`config.mk`:
```
export PLATFORM = asap7
export DESIGN_NAME = branch_update_queue
export DESIGN_NICKNAME = d
export VERILOG_FILES = /design/src/rtl/branch_update_queue.sv
export SDC_FILE = /design/constraint.sdc
export NUM_CORES = 1
export LEC_CHECK = 0
export BUFFER_PORTS_ARGS = -buffer_cell BUFx2_ASAP7_75t_R
export CAP_MARGIN = 40
export CORE_MARGIN = 1.2
export CORE_UTILIZATION = 40
export CORNER = WC
export DETAILED_ROUTE_END_ITERATION = 12
export MAX_ROUTING_LAYER = M5
export PLACE_DENSITY = 0.6
export SLEW_MARGIN = 20
export SYNTH_ARGS = -nofsm -noshare
export SYNTH_HDL_FRONTEND = slang
export SYNTH_SLANG_ARGS = --single-unit
```
`constraint.sdc`:
```
# times in ps, capacitances in fF
create_clock -name clk -period 880 [get_ports clk]
set_clock_uncertainty 10 [all_clocks]
set_input_delay 132 -clock clk [delete_from_list [all_inputs] [get_ports clk]]
set_output_delay 132 -clock clk [all_outputs]
set_load 2 [all_outputs]
```
`src/rtl/branch_update_queue.sv`:
```
// Decoupling FIFO between branch resolution and the bimodal predictor's PHT update port.
// Define BRQ_STATS_EN to build the saturating branch/misprediction counters.
module branch_update_queue #(
  parameter int DEPTH = 8,
  parameter int PC_W  = 32
) (
  input  logic                       clk,
  input  logic                       rst,
  input  logic                       res_valid_i,
  output logic                       res_ready_o,
  input  logic [PC_W-1:0]            res_pc_i,
  input  logic                       res_is_cond_i,
  input  logic                       res_taken_i,
  input  logic                       res_pred_taken_i,
  input  logic                       flush_i,
  input  logic                       upd_ready_i,
  output logic                       update_valid_o,
  output logic [PC_W-1:0]            update_pc_o,
  output logic                       update_taken_o,
  output logic [$clog2(DEPTH+1)-1:0] count_o,
  output logic [31:0]                stat_branches_o,
  output logic [31:0]                stat_mispred_o
);

  localparam int PTR_W = $clog2(DEPTH);
  localparam int CNT_W = $clog2(DEPTH+1);

  logic [PC_W-1:0]  pc_mem [DEPTH];
  logic [DEPTH-1:0] taken_mem;
  logic [PTR_W-1:0] rd_ptr;
  logic [PTR_W-1:0] wr_ptr;
  logic [CNT_W-1:0] count;

  logic full;
  logic empty;
  logic accept;
  logic enq;
  logic deq;

  // A full queue refuses input even if the head drains this cycle.
  assign full        = (count == CNT_W'(DEPTH));
  assign empty       = (count == '0);
  assign res_ready_o = !rst && !full;
  assign accept      = res_valid_i && res_ready_o;
  assign enq         = accept && res_is_cond_i;
  assign deq         = !empty && upd_ready_i;

  assign update_valid_o = !empty;
  assign update_pc_o    = empty ? '0 : pc_mem[rd_ptr];
  assign update_taken_o = !empty && taken_mem[rd_ptr];
  assign count_o        = count;

  always_ff @(posedge clk) begin
    if (enq) begin
      pc_mem[wr_ptr]    <= res_pc_i;
      taken_mem[wr_ptr] <= res_taken_i;
    end
  end

  // Flush drops undrained entries; a same-cycle dequeue was already seen by the predictor.
  always_ff @(posedge clk) begin
    if (rst || flush_i) begin
      rd_ptr <= '0;
      wr_ptr <= '0;
      count  <= '0;
    end else begin
      if (enq) begin
        wr_ptr <= wr_ptr + PTR_W'(1);
      end
      if (deq) begin
        rd_ptr <= rd_ptr + PTR_W'(1);
      end
      case ({enq, deq})
        2'b10:   count <= count + CNT_W'(1);
        2'b01:   count <= count - CNT_W'(1);
        default: count <= count;
      endcase
    end
  end

`ifdef BRQ_STATS_EN
  logic [31:0] stat_branches;
  logic [31:0] stat_mispred;

  // Counted at accept time, so flushed wrong-path branches are still included.
  always_ff @(posedge clk) begin
    if (rst) begin
      stat_branches <= '0;
      stat_mispred  <= '0;
    end else if (enq) begin
      if (stat_branches != '1) begin
        stat_branches <= stat_branches + 32'd1;
      end
      if ((res_taken_i != res_pred_taken_i) && (stat_mispred != '1)) begin
        stat_mispred <= stat_mispred + 32'd1;
      end
    end
  end

  assign stat_branches_o = stat_branches;
  assign stat_mispred_o  = stat_mispred;
`else
  logic unused_pred_taken;

  assign unused_pred_taken = res_pred_taken_i;
  assign stat_branches_o   = '0;
  assign stat_mispred_o    = '0;
`endif

endmodule

```
Word-level counts from Yosys, hierarchy flattened. Memories as Yosys holds them, arrays and structs flattened. A register that Yosys moved wholly into a read port is not among the register bits. Index checks and enable logic that the tools add are counted.

Word-level logic and storage cells: 38. Memories kept: 1. Bits in registers: 18. Bits of input ports: 40. Bits in writable memories: 256.

Multiplexer cells: 11. Add/sub/neg operators: 4. Reductions and logical operators: 12. Eq/ne operators: 3. $lt $le $gt $ge: 3.

Memory list: pc_mem (depth 8, width 32, rd ports 1, clocked after memory_dff 1, wr ports 1, RTL line 28) `logic [PC_W-1:0] pc_mem [DEPTH];`.

Operators with widths (count): two-way mux 32 bit (1); bitwise mux 8 bit (1); < comparator 3 x 4 -> 1 bit, second input constant (2); case mux 4 bit (2 select lines) (1); adder 3 x 1 -> 3 bit, second input constant (2); logical AND 1 bit (6); two-way mux 3 bit (2); adder 4 x 1 -> 4 bit, second input constant (1); == test 4 bit, second input constant (1); zero test 4 bit (1); two-way mux 1 bit (4); subtractor 4 x 1 -> 4 bit, second input constant (1); binary-select mux 1 bit (select 3 bit) (1); demux 1 bit (select 3 bit) (1); greater-or-equal comparator 3 x 1 -> 1 bit, second input constant (1); zero test 1 bit (3); == test 2 x 1 -> 1 bit, second input constant (1); == test 2 bit, second input constant (1); nonzero test 2 bit (1); logical OR 1 bit (1).

Logic depth before layout (Yosys ltp). Gate-level depths: netlist (run 1).

Depth after elaboration: 7. Mapped depth: 8. Depth with buffers taken out: 5.

Least setup slack after synthesis (run 1). Ideal clock, no wire load.

Kind: flip-flop to output port. Start point: register (tool-made name). End point: output update_pc_o[10]. Slack: 380.6 ps. Cell stages (with the launch flop): 8. Arrival time: 357.4 ps. Buffers on the path: 3. Cell sequence: DFFHQNx1 > BUFx2 > BUFx2 > BUFx2 > NAND2x1 > OA211x2 > OR3x1 > AND3x1.

RTL lines: to (decl) (RTL line 18) `output logic [PC_W-1:0] update_pc_o,`.

==> results of run 1 <==
## area by class of cell
cell class / count / area [sq um]
fillers: 2312 / 270
inverters: 146 / 6.43
multi-input cells: 941 / 88.6
repair buffers: 113 / 9.54
flip-flops and latches: 277 / 80.8
clock buffers: 28 / 5.90
well taps: 160 / 4.67
clock inverters: 1 / 0.102
tie cells: 64 / 2.80
## metal layers
metal	vias up	global-route usage [%]	part of all wire, %
M3	475	14.6	46
M2	6585	18.5	44
M7	-	-	0
M4	102	1.69	6.6
M5	0	1.68	3.7
M1	4958	-	-
M6	0	-	0
## final timing paths
check	start	end	slack (ps)	cells past startpoint
worst min-delay path	flush_i	count_o[1]	42	3
worst max register to register	count_o[1]	pc_mem[4][18]	235	6
worst max-delay path	flop	update_pc_o[12]	95	7
worst min register to register	pc_mem[3][21]	pc_mem[3][21]	87	2
## per-stage QoR
step	setup WS, ps	total power [W]	cells
after global placement	212	0.000414	1697
after global routing	67.2	0.000626	1730
after floorplan	381	0.000406	1603
final	94.6	0.000609	1730
after CTS	88.8	0.000613	1730
after detailed placement	223	0.000414	1701
## tightest hold or removal path, stage by stage
cell,delay [ps]
BUFx2,21
OR3x1,25
OAI21x1,13
## layout by cell type, fill, tap and decap left out, types with 2 or more instances in the layout
cell type,count
OR3x1,71
OAI21x1,2
BUFx8,3
AOI21x1,2
OA21x2,68
AND3x1,38
BUFx4f,3
OR4x1,5
AND4x1,6
NAND2x1,203
INVx2,3
NOR2x1,199
AND2x2,5
DFFHQNx2,2
AO21x1,167
TIELOx1,64
AO21x2,34
DFFHQNx1,274
INVx1,143
BUFx2,99
BUFx5,7
BUFx3,6
OA211x2,132
BUFx16f,14
BUFx6f,7
XNOR2x2,4
## state kept, by name, indices dropped and copies added, names as in the netlist, named ones only
signal,cells
pc_mem,256
rd_ptr,3
taken_mem,8
count_o,4
wr_ptr,3
## logic make-up (layout without fill, tap and decap cells)
family          after synthesis  count (layout)  synth area share (%)
other cells                   1              64                0.0230
xor+xnor                      5               5                 0.422
simple gates                528             528                  24.4
buf+inv                     321             288                  10.8
compound gates              408             408                  21.8
flops                       277             277                  42.5
## power groups by stage
stage	sequential (W)	clock, W	combinational (W)
after CTS	0.000334	0.000208	0.0000719
after floorplan	0.000342	0	0.0000645
after global placement	0.000343	0	0.0000708
after detailed placement	0.000343	0	0.0000715
final	0.000334	0.000204	0.0000717
after global routing	0.000335	0.000215	0.0000763
==> impl_results.md, run 1 <==
- Slew Viols, Final: 0
- Status: finished clean
- Avg WL per Cell: 2.15 um
- Tcrit/Tclk final: 89.3%
- Worst relative slew slack: between 20% and 30%
- Post-CTS Resized: 0
- Worst path cell trace: BUFx12f > BUFx12 > BUFx6f > OA211x2 > OR3x1 > AND3x1 > BUFx2
- Synth warn: 1
- Cts bufs inserted: 17
- Initial Util: 40.5%
- M2 wire length: 1640 um
- DRC violations left: 0
- Gate Count Post-Synth: ~1.5k
- Nature of the critical path endpoint: output port
- Final Instance Area: 199 sq um
- TritonCTS clock tree: built
- Vias per cell: 7.01
- GPL Wtd Cong: 0.566
- Flop pwr share: 54.8%
- Max Freq: 1270 MHz
- Vias in the first global route: 11.0k
- M3 WL: 1700 um
- Std cell rows: 80
- Antenna Cells: 0
- Clk sink count: between 200 and 300
- Area delta synth->final: 4.68%
- Largest area contributor in the netlist: DFFHQNx1
- DIE HEIGHT: 24.2 um
- First-pass DRT Iterations: 3
- RSZ-0062 raised after global routing: false
- IR drop worst, VDD: about 2.2 mV
- Routed WL: 3720 um
- # H-tree levels: 1
- Worst Path Max Fanout: 48
- Worst skew pair latency: 120 ps
- Post-Syn Area: ~190 sq um
- First-pass GRT wire length: 5750 um
- CTS Root Buffer Type: BUFx8
- Gr usage total: 9.73%
- CP Class: reg -> out
- Dominant synthesized flop cell: DFFHQNx1
- Avg Cell Area, Syn: approximately 0.12 sq um
- Slowest CP cell: DFFHQNx3
- Clock power share: roughly 33%
- Hold_buf cts: 0
- GR Overflow Total: 0
- Post-synth ARST share: 0%
- Setup TNS: 0 ps
- Fin nets: 1600
- CP Data Arrival Time: 643 ps
- Postcts setup bufs: 0
- Net Sw Frac: 22.9%
- Port Buf Inserts: 77
- Internal power: 0.000467 W
- Die footprint: slightly below 600 sq um
- Synth area leaders: DFFHQNx1, NAND2x1, NOR2x1
- Cell Pwr Density: a little over 3000 nW/um^2
- Layout cell share with drive strength beyond 1: 25.1%
- Setup violators final: 0
- HPWL Detailed: 2210 um
- Cell with the most instances after synthesis: DFFHQNx1
- Sequential area share after synthesis: 42.5%
- Synth top cells by count: DFFHQNx1, NAND2x1, NOR2x1
- DRT iter0 DRCs: 253
- Post-synth cell types: 27
- Dpl cell area: about 190 sq um
- Clock slew at reported path FFs: 22 ps
- Largest net degree at the start of global routing: 67
- WHS: 41.7 ps
- Pleak: 2510 nW
- Routed Antenna Nets: 0
- Startpoint types: flop
- Final min period: 785 ps
- Final core utilization: 42.4%
- Die W: approximately 24 um
- Least-Margin Pin Slew: approximately 240 ps
- WP buf/inv: 4
- Critical Path RT: between 700 and 800 ps
- I/O pins: 143
- Crit path largest cell delay: between 100 and 150 ps
- Min-Delay Path Class: in -> reg
- Max Buffers Root-to-Sink: 3
- # Max-Cap Violations: 0
- Fin. Hold Viols: 0
- Detailed-route via count: 12.1k
- CP delay by family, top: buffers and inverters
- M4 WL: 245 um
- Yosys top cell area share: around 43%
- Seq cells post-synth: 277
- Comb pwr share: 11.8%
- Sw Pwr: 0.000140 W
- Core region area: 469 sq um
Power figures use the tool's default switching activity.
==> inputs of run 2 (changes only) <==
--- a/config.mk
+++ b/config.mk
@@ -5,14 +5,14 @@
 export SDC_FILE = /design/constraint.sdc
 export NUM_CORES = 1
 export LEC_CHECK = 0
-export BUFFER_PORTS_ARGS = -buffer_cell BUFx2_ASAP7_75t_R
 export CAP_MARGIN = 40
 export CORE_MARGIN = 1.2
 export CORE_UTILIZATION = 40
 export CORNER = WC
 export DETAILED_ROUTE_END_ITERATION = 12
+export DONT_BUFFER_PORTS = 1
 export MAX_ROUTING_LAYER = M5
-export PLACE_DENSITY = 0.6
+export PLACE_DENSITY = 0.57
 export SLEW_MARGIN = 20
 export SYNTH_ARGS = -nofsm -noshare
 export SYNTH_HDL_FRONTEND = slang
==> run 2 against run 1 <==
Against the previous run: non-clock buffer count decreased by 75; design area decreased by 2.5%; sequential power about the same.
==> impl_results.md, run 2 (synthesis gave the netlist of run 1 again) <==
- Std cell rows: 80 (unchanged)
- Area of the multi-input gates: 88.6 sq um (unchanged)
- Min-Delay Path Class: in -> reg
- Largest net degree at the start of global routing: 67 (unchanged)
- Cts bufs inserted: 17 (unchanged)
- Area delta synth->final: 2.06%
- Crit path largest cell delay: 167 ps (+19 ps)
- Layout cell share with drive strength beyond 1: 21.2% (-3.9 points)
- Port Buf Inserts: 0 (-100%)
- M3 WL: 1740 um (+2.2%)
- Max Freq: 1340 MHz (+5.0%)
- Commonest non-fill, non-tap cell in the layout: DFFHQNx1
- DRT iter0 DRCs: 309 (+22%)
- CP Class: reg -> out
- Max Buffers Root-to-Sink: 3 (unchanged)
- Least-Margin Pin Slew: 225 ps (-9.96 ps)
- GPL Wtd Cong: 0.542 (-4.3%)
- Worst r2r src: count_o[1]
- Fin. Hold Viols: 0 (unchanged)
- DIE HEIGHT: 24.2 um (unchanged)
- Die W: 24.2 um (unchanged)
- Initial Util: 40.5% (unchanged)
- Slowest CP cell: DFFHQNx3
- Setup violators final: 0 (unchanged)
- Hold Crit Start: res_pc_i[6]
- Gr usage total: 9.85% (+0.12 points)
- Cell Pwr Density: 3170 nW/um^2 (+3.4%)
- Tcrit/Tclk final: 85.0% (-4.3 points)
- CP Data Arrival Time: 606 ps (-38 ps)
- Placed insts: 1618 (-4.9%)
- Vias per cell: 7.20 (+2.7%)
- Avg WL per Cell: 2.29 um (+6.3%)
- Startpoint types: flop
- Largest Register: pc_mem
- Clock slew at reported path FFs: 26 ps (+4 ps)
- Status: finished clean
- First-pass DRT Iterations: 4 (+1)
- # Max-Cap Violations: 0 (unchanged)
- Slew Viols, Final: 0 (unchanged)
- Critical Path RT: 738 ps (about the same)
- DRC violations left: 0 (unchanged)
- HPWL Detailed: 2180 um (-1.1%)
- Worst Path Max Fanout: 49 (+2.1%)
- Most frequent cells in the layout: DFFHQNx1, NAND2x1, NOR2x1
- Largest register FFs: 256 (unchanged)
- Vias in the first global route: 10.8k (-2.6%)
- Routed WL: 3780 um (+1.5%)
- RSZ-0062 raised after global routing: false
- CTS Root Buffer Type: BUFx8
- Clk sink count: 277 (unchanged)
- TritonCTS clock tree: built
- Worst skew pair latency: 122 ps (+2 ps)
- Reg area: 80.8 sq um (unchanged)
- Die footprint: 585 sq um (unchanged)
- Antenna Cells: 0 (unchanged)
- Detailed-route via count: 11.9k (-1.9%)
- M4 WL: 265 um (+8.2%)
- Final min period: 748 ps (-37.6 ps)
- First-pass GRT wire length: 5760 um (+0.28%)
- IR drop worst, VDD: 2.10 mV (-5.1%)
- Filler Cells Inserted: 2327 (+0.65%)
- GR Overflow Total: 0 (unchanged)
- Setup TNS: 0 ps (unchanged)
- # H-tree levels: 1 (unchanged)
- I/O pins: 143 (unchanged)
- Non-Filler Instances: 1652 (-4.5%)
- Core region area: 469 sq um (unchanged)
- Routed Antenna Nets: 0 (unchanged)
- Worst path cell trace: BUFx5 > NAND2x1 > OA211x2 > OR3x1 > AND3x1
- Pleak: 2420 nW (-3.6%)
- Nature of the critical path endpoint: output port
- Fin nets: 1525 (-4.7%)
- M2 wire length: 1630 um (-0.18%)
- Worst relative slew slack: 29.6% (+3.1 points)
[run 2: repair_timing]
action	in CTS	in global routing
setup buffers	0	0
endpoints found under the hold margin	0	10
hold buffers	0	8
gates resized for setup	0	0
[run 2: routing by layer]
layer / share of wire (%) / vias up / track usage, %
M6: 0 / 0 / -
M7: 0 / - / -
M4: 7.0 / 112 / 2.11
M1: - / 4805 / -
M3: 46 / 480 / 14.9
M2: 43 / 6493 / 18.1
M5: 3.7 / 0 / 1.79
[run 2: report_power, final]
group          internal, W  leakage, nW  switching (W)
Sequential        0.000320          906      0.0000126
Combinational    0.0000383         1380      0.0000247
Clock             0.000116          134       0.000100
[run 2: path summary, 6_finish.rpt]
check | to | slack [ps] | cells past startpoint
worst max-delay path | update_pc_o[23] | 132 | 5
worst min-delay path | pc_mem[4][6] | 5 | 1
worst max register to register | pc_mem[4][18] | 265 | 8
worst min register to register | pc_mem[7][4] | 87 | 2
[run 2: area by class of cell]
cell class	count	area share, %
Inverter	146	3.32
Sequential cell	277	41.7
Tap cell	160	2.41
Clock buffer	25	3.23
Clock inverter	1	0.0526
Timing Repair Buffer	38	2.16
Multi-Input combinational cell	941	45.7
Tie cell	64	1.44
[run 2: critical path, delay by kind of cell (launching register included)]
kind	cells	cell delay, ps
DFF	1	167
and+or+nand+nor	3	109
buffers and inverters	1	117
AOI/OAI and AO/OA	1	62
[run 2: stage by stage]
step | worst slack (ps) | cell area [sq um] | hold slack [ps] | utilization (%) | total power (W)
after detailed placement | 264 | 187 | 86.9 | 39.9 | 0.000406
after global routing | 106 | 194 | 0.0190 | 41.4 | 0.000631
after floorplan | 381 | 193 | 85.5 | - | 0.000406
after global placement | 243 | 186 | 87.4 | 39.6 | 0.000406
after CTS | 130 | 193 | 2.28 | 41.2 | 0.000618
final | 132 | 194 | 5.00 | 41.4 | 0.000614
==> inputs of run 3 (changes only) <==
==> constraint.sdc (replaced) <==
# times in ps, capacitances in fF
create_clock -name clk -period 780 [get_ports clk]
set_clock_uncertainty 10 [all_clocks]
set_input_delay 117 -clock clk [delete_from_list [all_inputs] [get_ports clk]]
set_output_delay 117 -clock clk [all_outputs]
set_load 2 [all_outputs]
==> run 3 against run 2 <==
Against the previous run: combinational power up 22%; non-clock buffer count up 41; utilization up 0.72 points; power up 15%; global-route usage up 0.13 points; routed wire length up 0.98%; critical path depth up 1; sequential cell count unchanged; register-to-register slack worse by 49 ps.
==> impl_results.md, run 3 (synthesis gave the netlist of run 1 again) <==
- Area delta synth->final: 3.84%
- DRT iter0 DRCs: 313 (+1.3%)
- RSZ-0062 raised after global routing: false
- Fin nets: 1566 (+2.7%)
- CTS Root Buffer Type: BUFx8
- I/O pins: 143 (unchanged)
- Cts bufs inserted: 17 (unchanged)
- # H-tree levels: 1 (unchanged)
- Largest register FFs: 256 (unchanged)
- Slew Viols, Final: 0 (unchanged)
- HPWL Detailed: 2250 um (+2.8%)
- # Max-Cap Violations: 0 (unchanged)
- Filler Cells Inserted: 2310 (-0.73%)
- Startpoint types: flop
- Fin. Hold Viols: 0 (unchanged)
- Die W: 24.2 um (unchanged)
- Min-Delay Path Class: in -> reg
- Final total power: 0.000707 W (+15%)
- Crit path largest cell delay: 147 ps (-20 ps)
- IR drop worst, VDD: 3.63 mV (+73%)
- Setup violators final: 0 (unchanged)
- Avg WL per Cell: 2.25 um (-1.6%)
- Postcts setup bufs: 0 (unchanged)
- Max Buffers Root-to-Sink: 3 (unchanged)
- Setup TNS: 0 ps (unchanged)
- Gr usage total: 9.98% (+0.13 points)
- M2 wire length: 1710 um (+5.0%)
- DIE HEIGHT: 24.2 um (unchanged)
- Layout cell share with drive strength beyond 1: 23.4% (+2.3 points)
- Initial Util: 40.5% (unchanged)
- Std cell rows: 80 (unchanged)
- Commonest non-fill, non-tap cell in the layout: DFFHQNx1
- Pleak: 2470 nW (+2.0%)
- Routed WL: 3820 um (+0.98%)
- Largest Register: pc_mem
- Port Buf Inserts: 0 (unchanged)
- CP Class: reg -> out
- Worst path cell trace: BUFx12 > BUFx12f > BUFx6f > OA211x2 > OR3x1 > AND3x1
- CP delay by family, top: buffers and inverters
- GR Util M2: 19.1% (+1.0 points)
- Most frequent cells in the layout: DFFHQNx1, NAND2x1, NOR2x1
- Clock slew at reported path FFs: 22 ps (-3 ps)
- Status: finished clean
- First-pass GRT wire length: 5790 um (+0.43%)
- M4 WL: 236 um (-11%)
- Detailed-route via count: 11.9k (-0.034%)
- Global routing usage on M4: 1.76% (-0.35 points)
- Grt M3 use: 15.0% (+0.14 points)
- GR peak layer: M2
- Worst skew pair latency: 121 ps (-2 ps)
- First-pass DRT Iterations: 4 (unchanged)
- M3 WL: 1750 um (+0.75%)
- Clk sink count: 277 (unchanged)
- Hold_buf cts: 35 (+35)
- Final min period: about 730 ps
- DRC violations left: 0 (unchanged)
- Nature of the critical path endpoint: output port
- Critical Path RT: 653 ps (-85 ps)
- WHS: 19.9 ps (+14.9 ps)
- Max Freq: 1370 MHz
- Largest net degree at the start of global routing: 65 (-3.0%)
- Least-Margin Pin Slew: 218 ps (-7.72 ps)
- Slowest CP cell: DFFHQNx3
- Antenna Cells: 0 (unchanged)
- Core region area: 469 sq um (unchanged)
- CP Data Arrival Time: 605 ps (about the same)
- Worst relative slew slack: 32.0% (+2.4 points)
- Vias per cell: 7.01 (-2.6%)
- Post-CTS Resized: 0 (unchanged)
- Worst r2r src: count_o[1]
- Die footprint: 585 sq um (unchanged)
- WP buf/inv: 3 (+2)
- TritonCTS clock tree: built
- Cell Pwr Density: 3580 nW/um^2 (+13%)
- GPL Wtd Cong: 0.545 (+0.66%)
- Routed Antenna Nets: 0 (unchanged)
- Vias in the first global route: 10.6k (-1.9%)
- Worst Path Max Fanout: 37 (-24%)
- Final core utilization: 42.1% (+0.72 points)
- Tcrit/Tclk final: about 94%
- Hold Crit Start: flush_i
- GR Overflow Total: 0 (unchanged)
==> run 3: worst paths after layout <==
path              slack, ps               to  cells after the start
setup reg to reg        215    pc_mem[7][16]                      5
hold reg to reg          87    pc_mem[7][25]                      2
setup / recovery         48  update_pc_o[23]                      6
hold / removal           20       count_o[1]                      3
==> run 3: area by class of cell <==
class / instances / area (sq um) / area share, %
tie cells: 64 / 2.80 / 1.42
clock buffers: 29 / 6.82 / 3.46
multi-input cells: 941 / 88.6 / 44.9
well taps: 160 / 4.67 / 2.37
inverters: 146 / 6.44 / 3.27
flip-flops and latches: 277 / 80.8 / 41.0
repair buffers: 79 / 7.10 / 3.60
==> run 3: metrics by stage <==
stage                     setup WS [ps]  std cells  instance area [sq um]
after floorplan                     296       1603                    193
after global placement              178       1628                    187
after detailed placement            171       1628                    187
after CTS                          40.7       1692                    197
after global routing               19.1       1696                    197
final                              47.7       1696                    197
==> run 3: tightest hold or removal path, delay by kind of cell <==
family	cells	cell delay (ps)
compound gates	1	12
simple gates	1	17
buf+inv	1	25
==> run 3: where the power goes <==
part,switching (W),internal (W),total (W)
logic,0.0000324,0.0000449,0.0000787
clock network,0.000112,0.000140,0.000252
registers,0.0000142,0.000361,0.000376
total,0.000159,0.000546,0.000707
==> run 3: per-layer routing <==
layer	share of wire, %	up-vias
M5	2.9	0
M3	46	413
M7	0	-
M2	45	6478
M6	0	0
M1	-	4890
M4	6.2	105
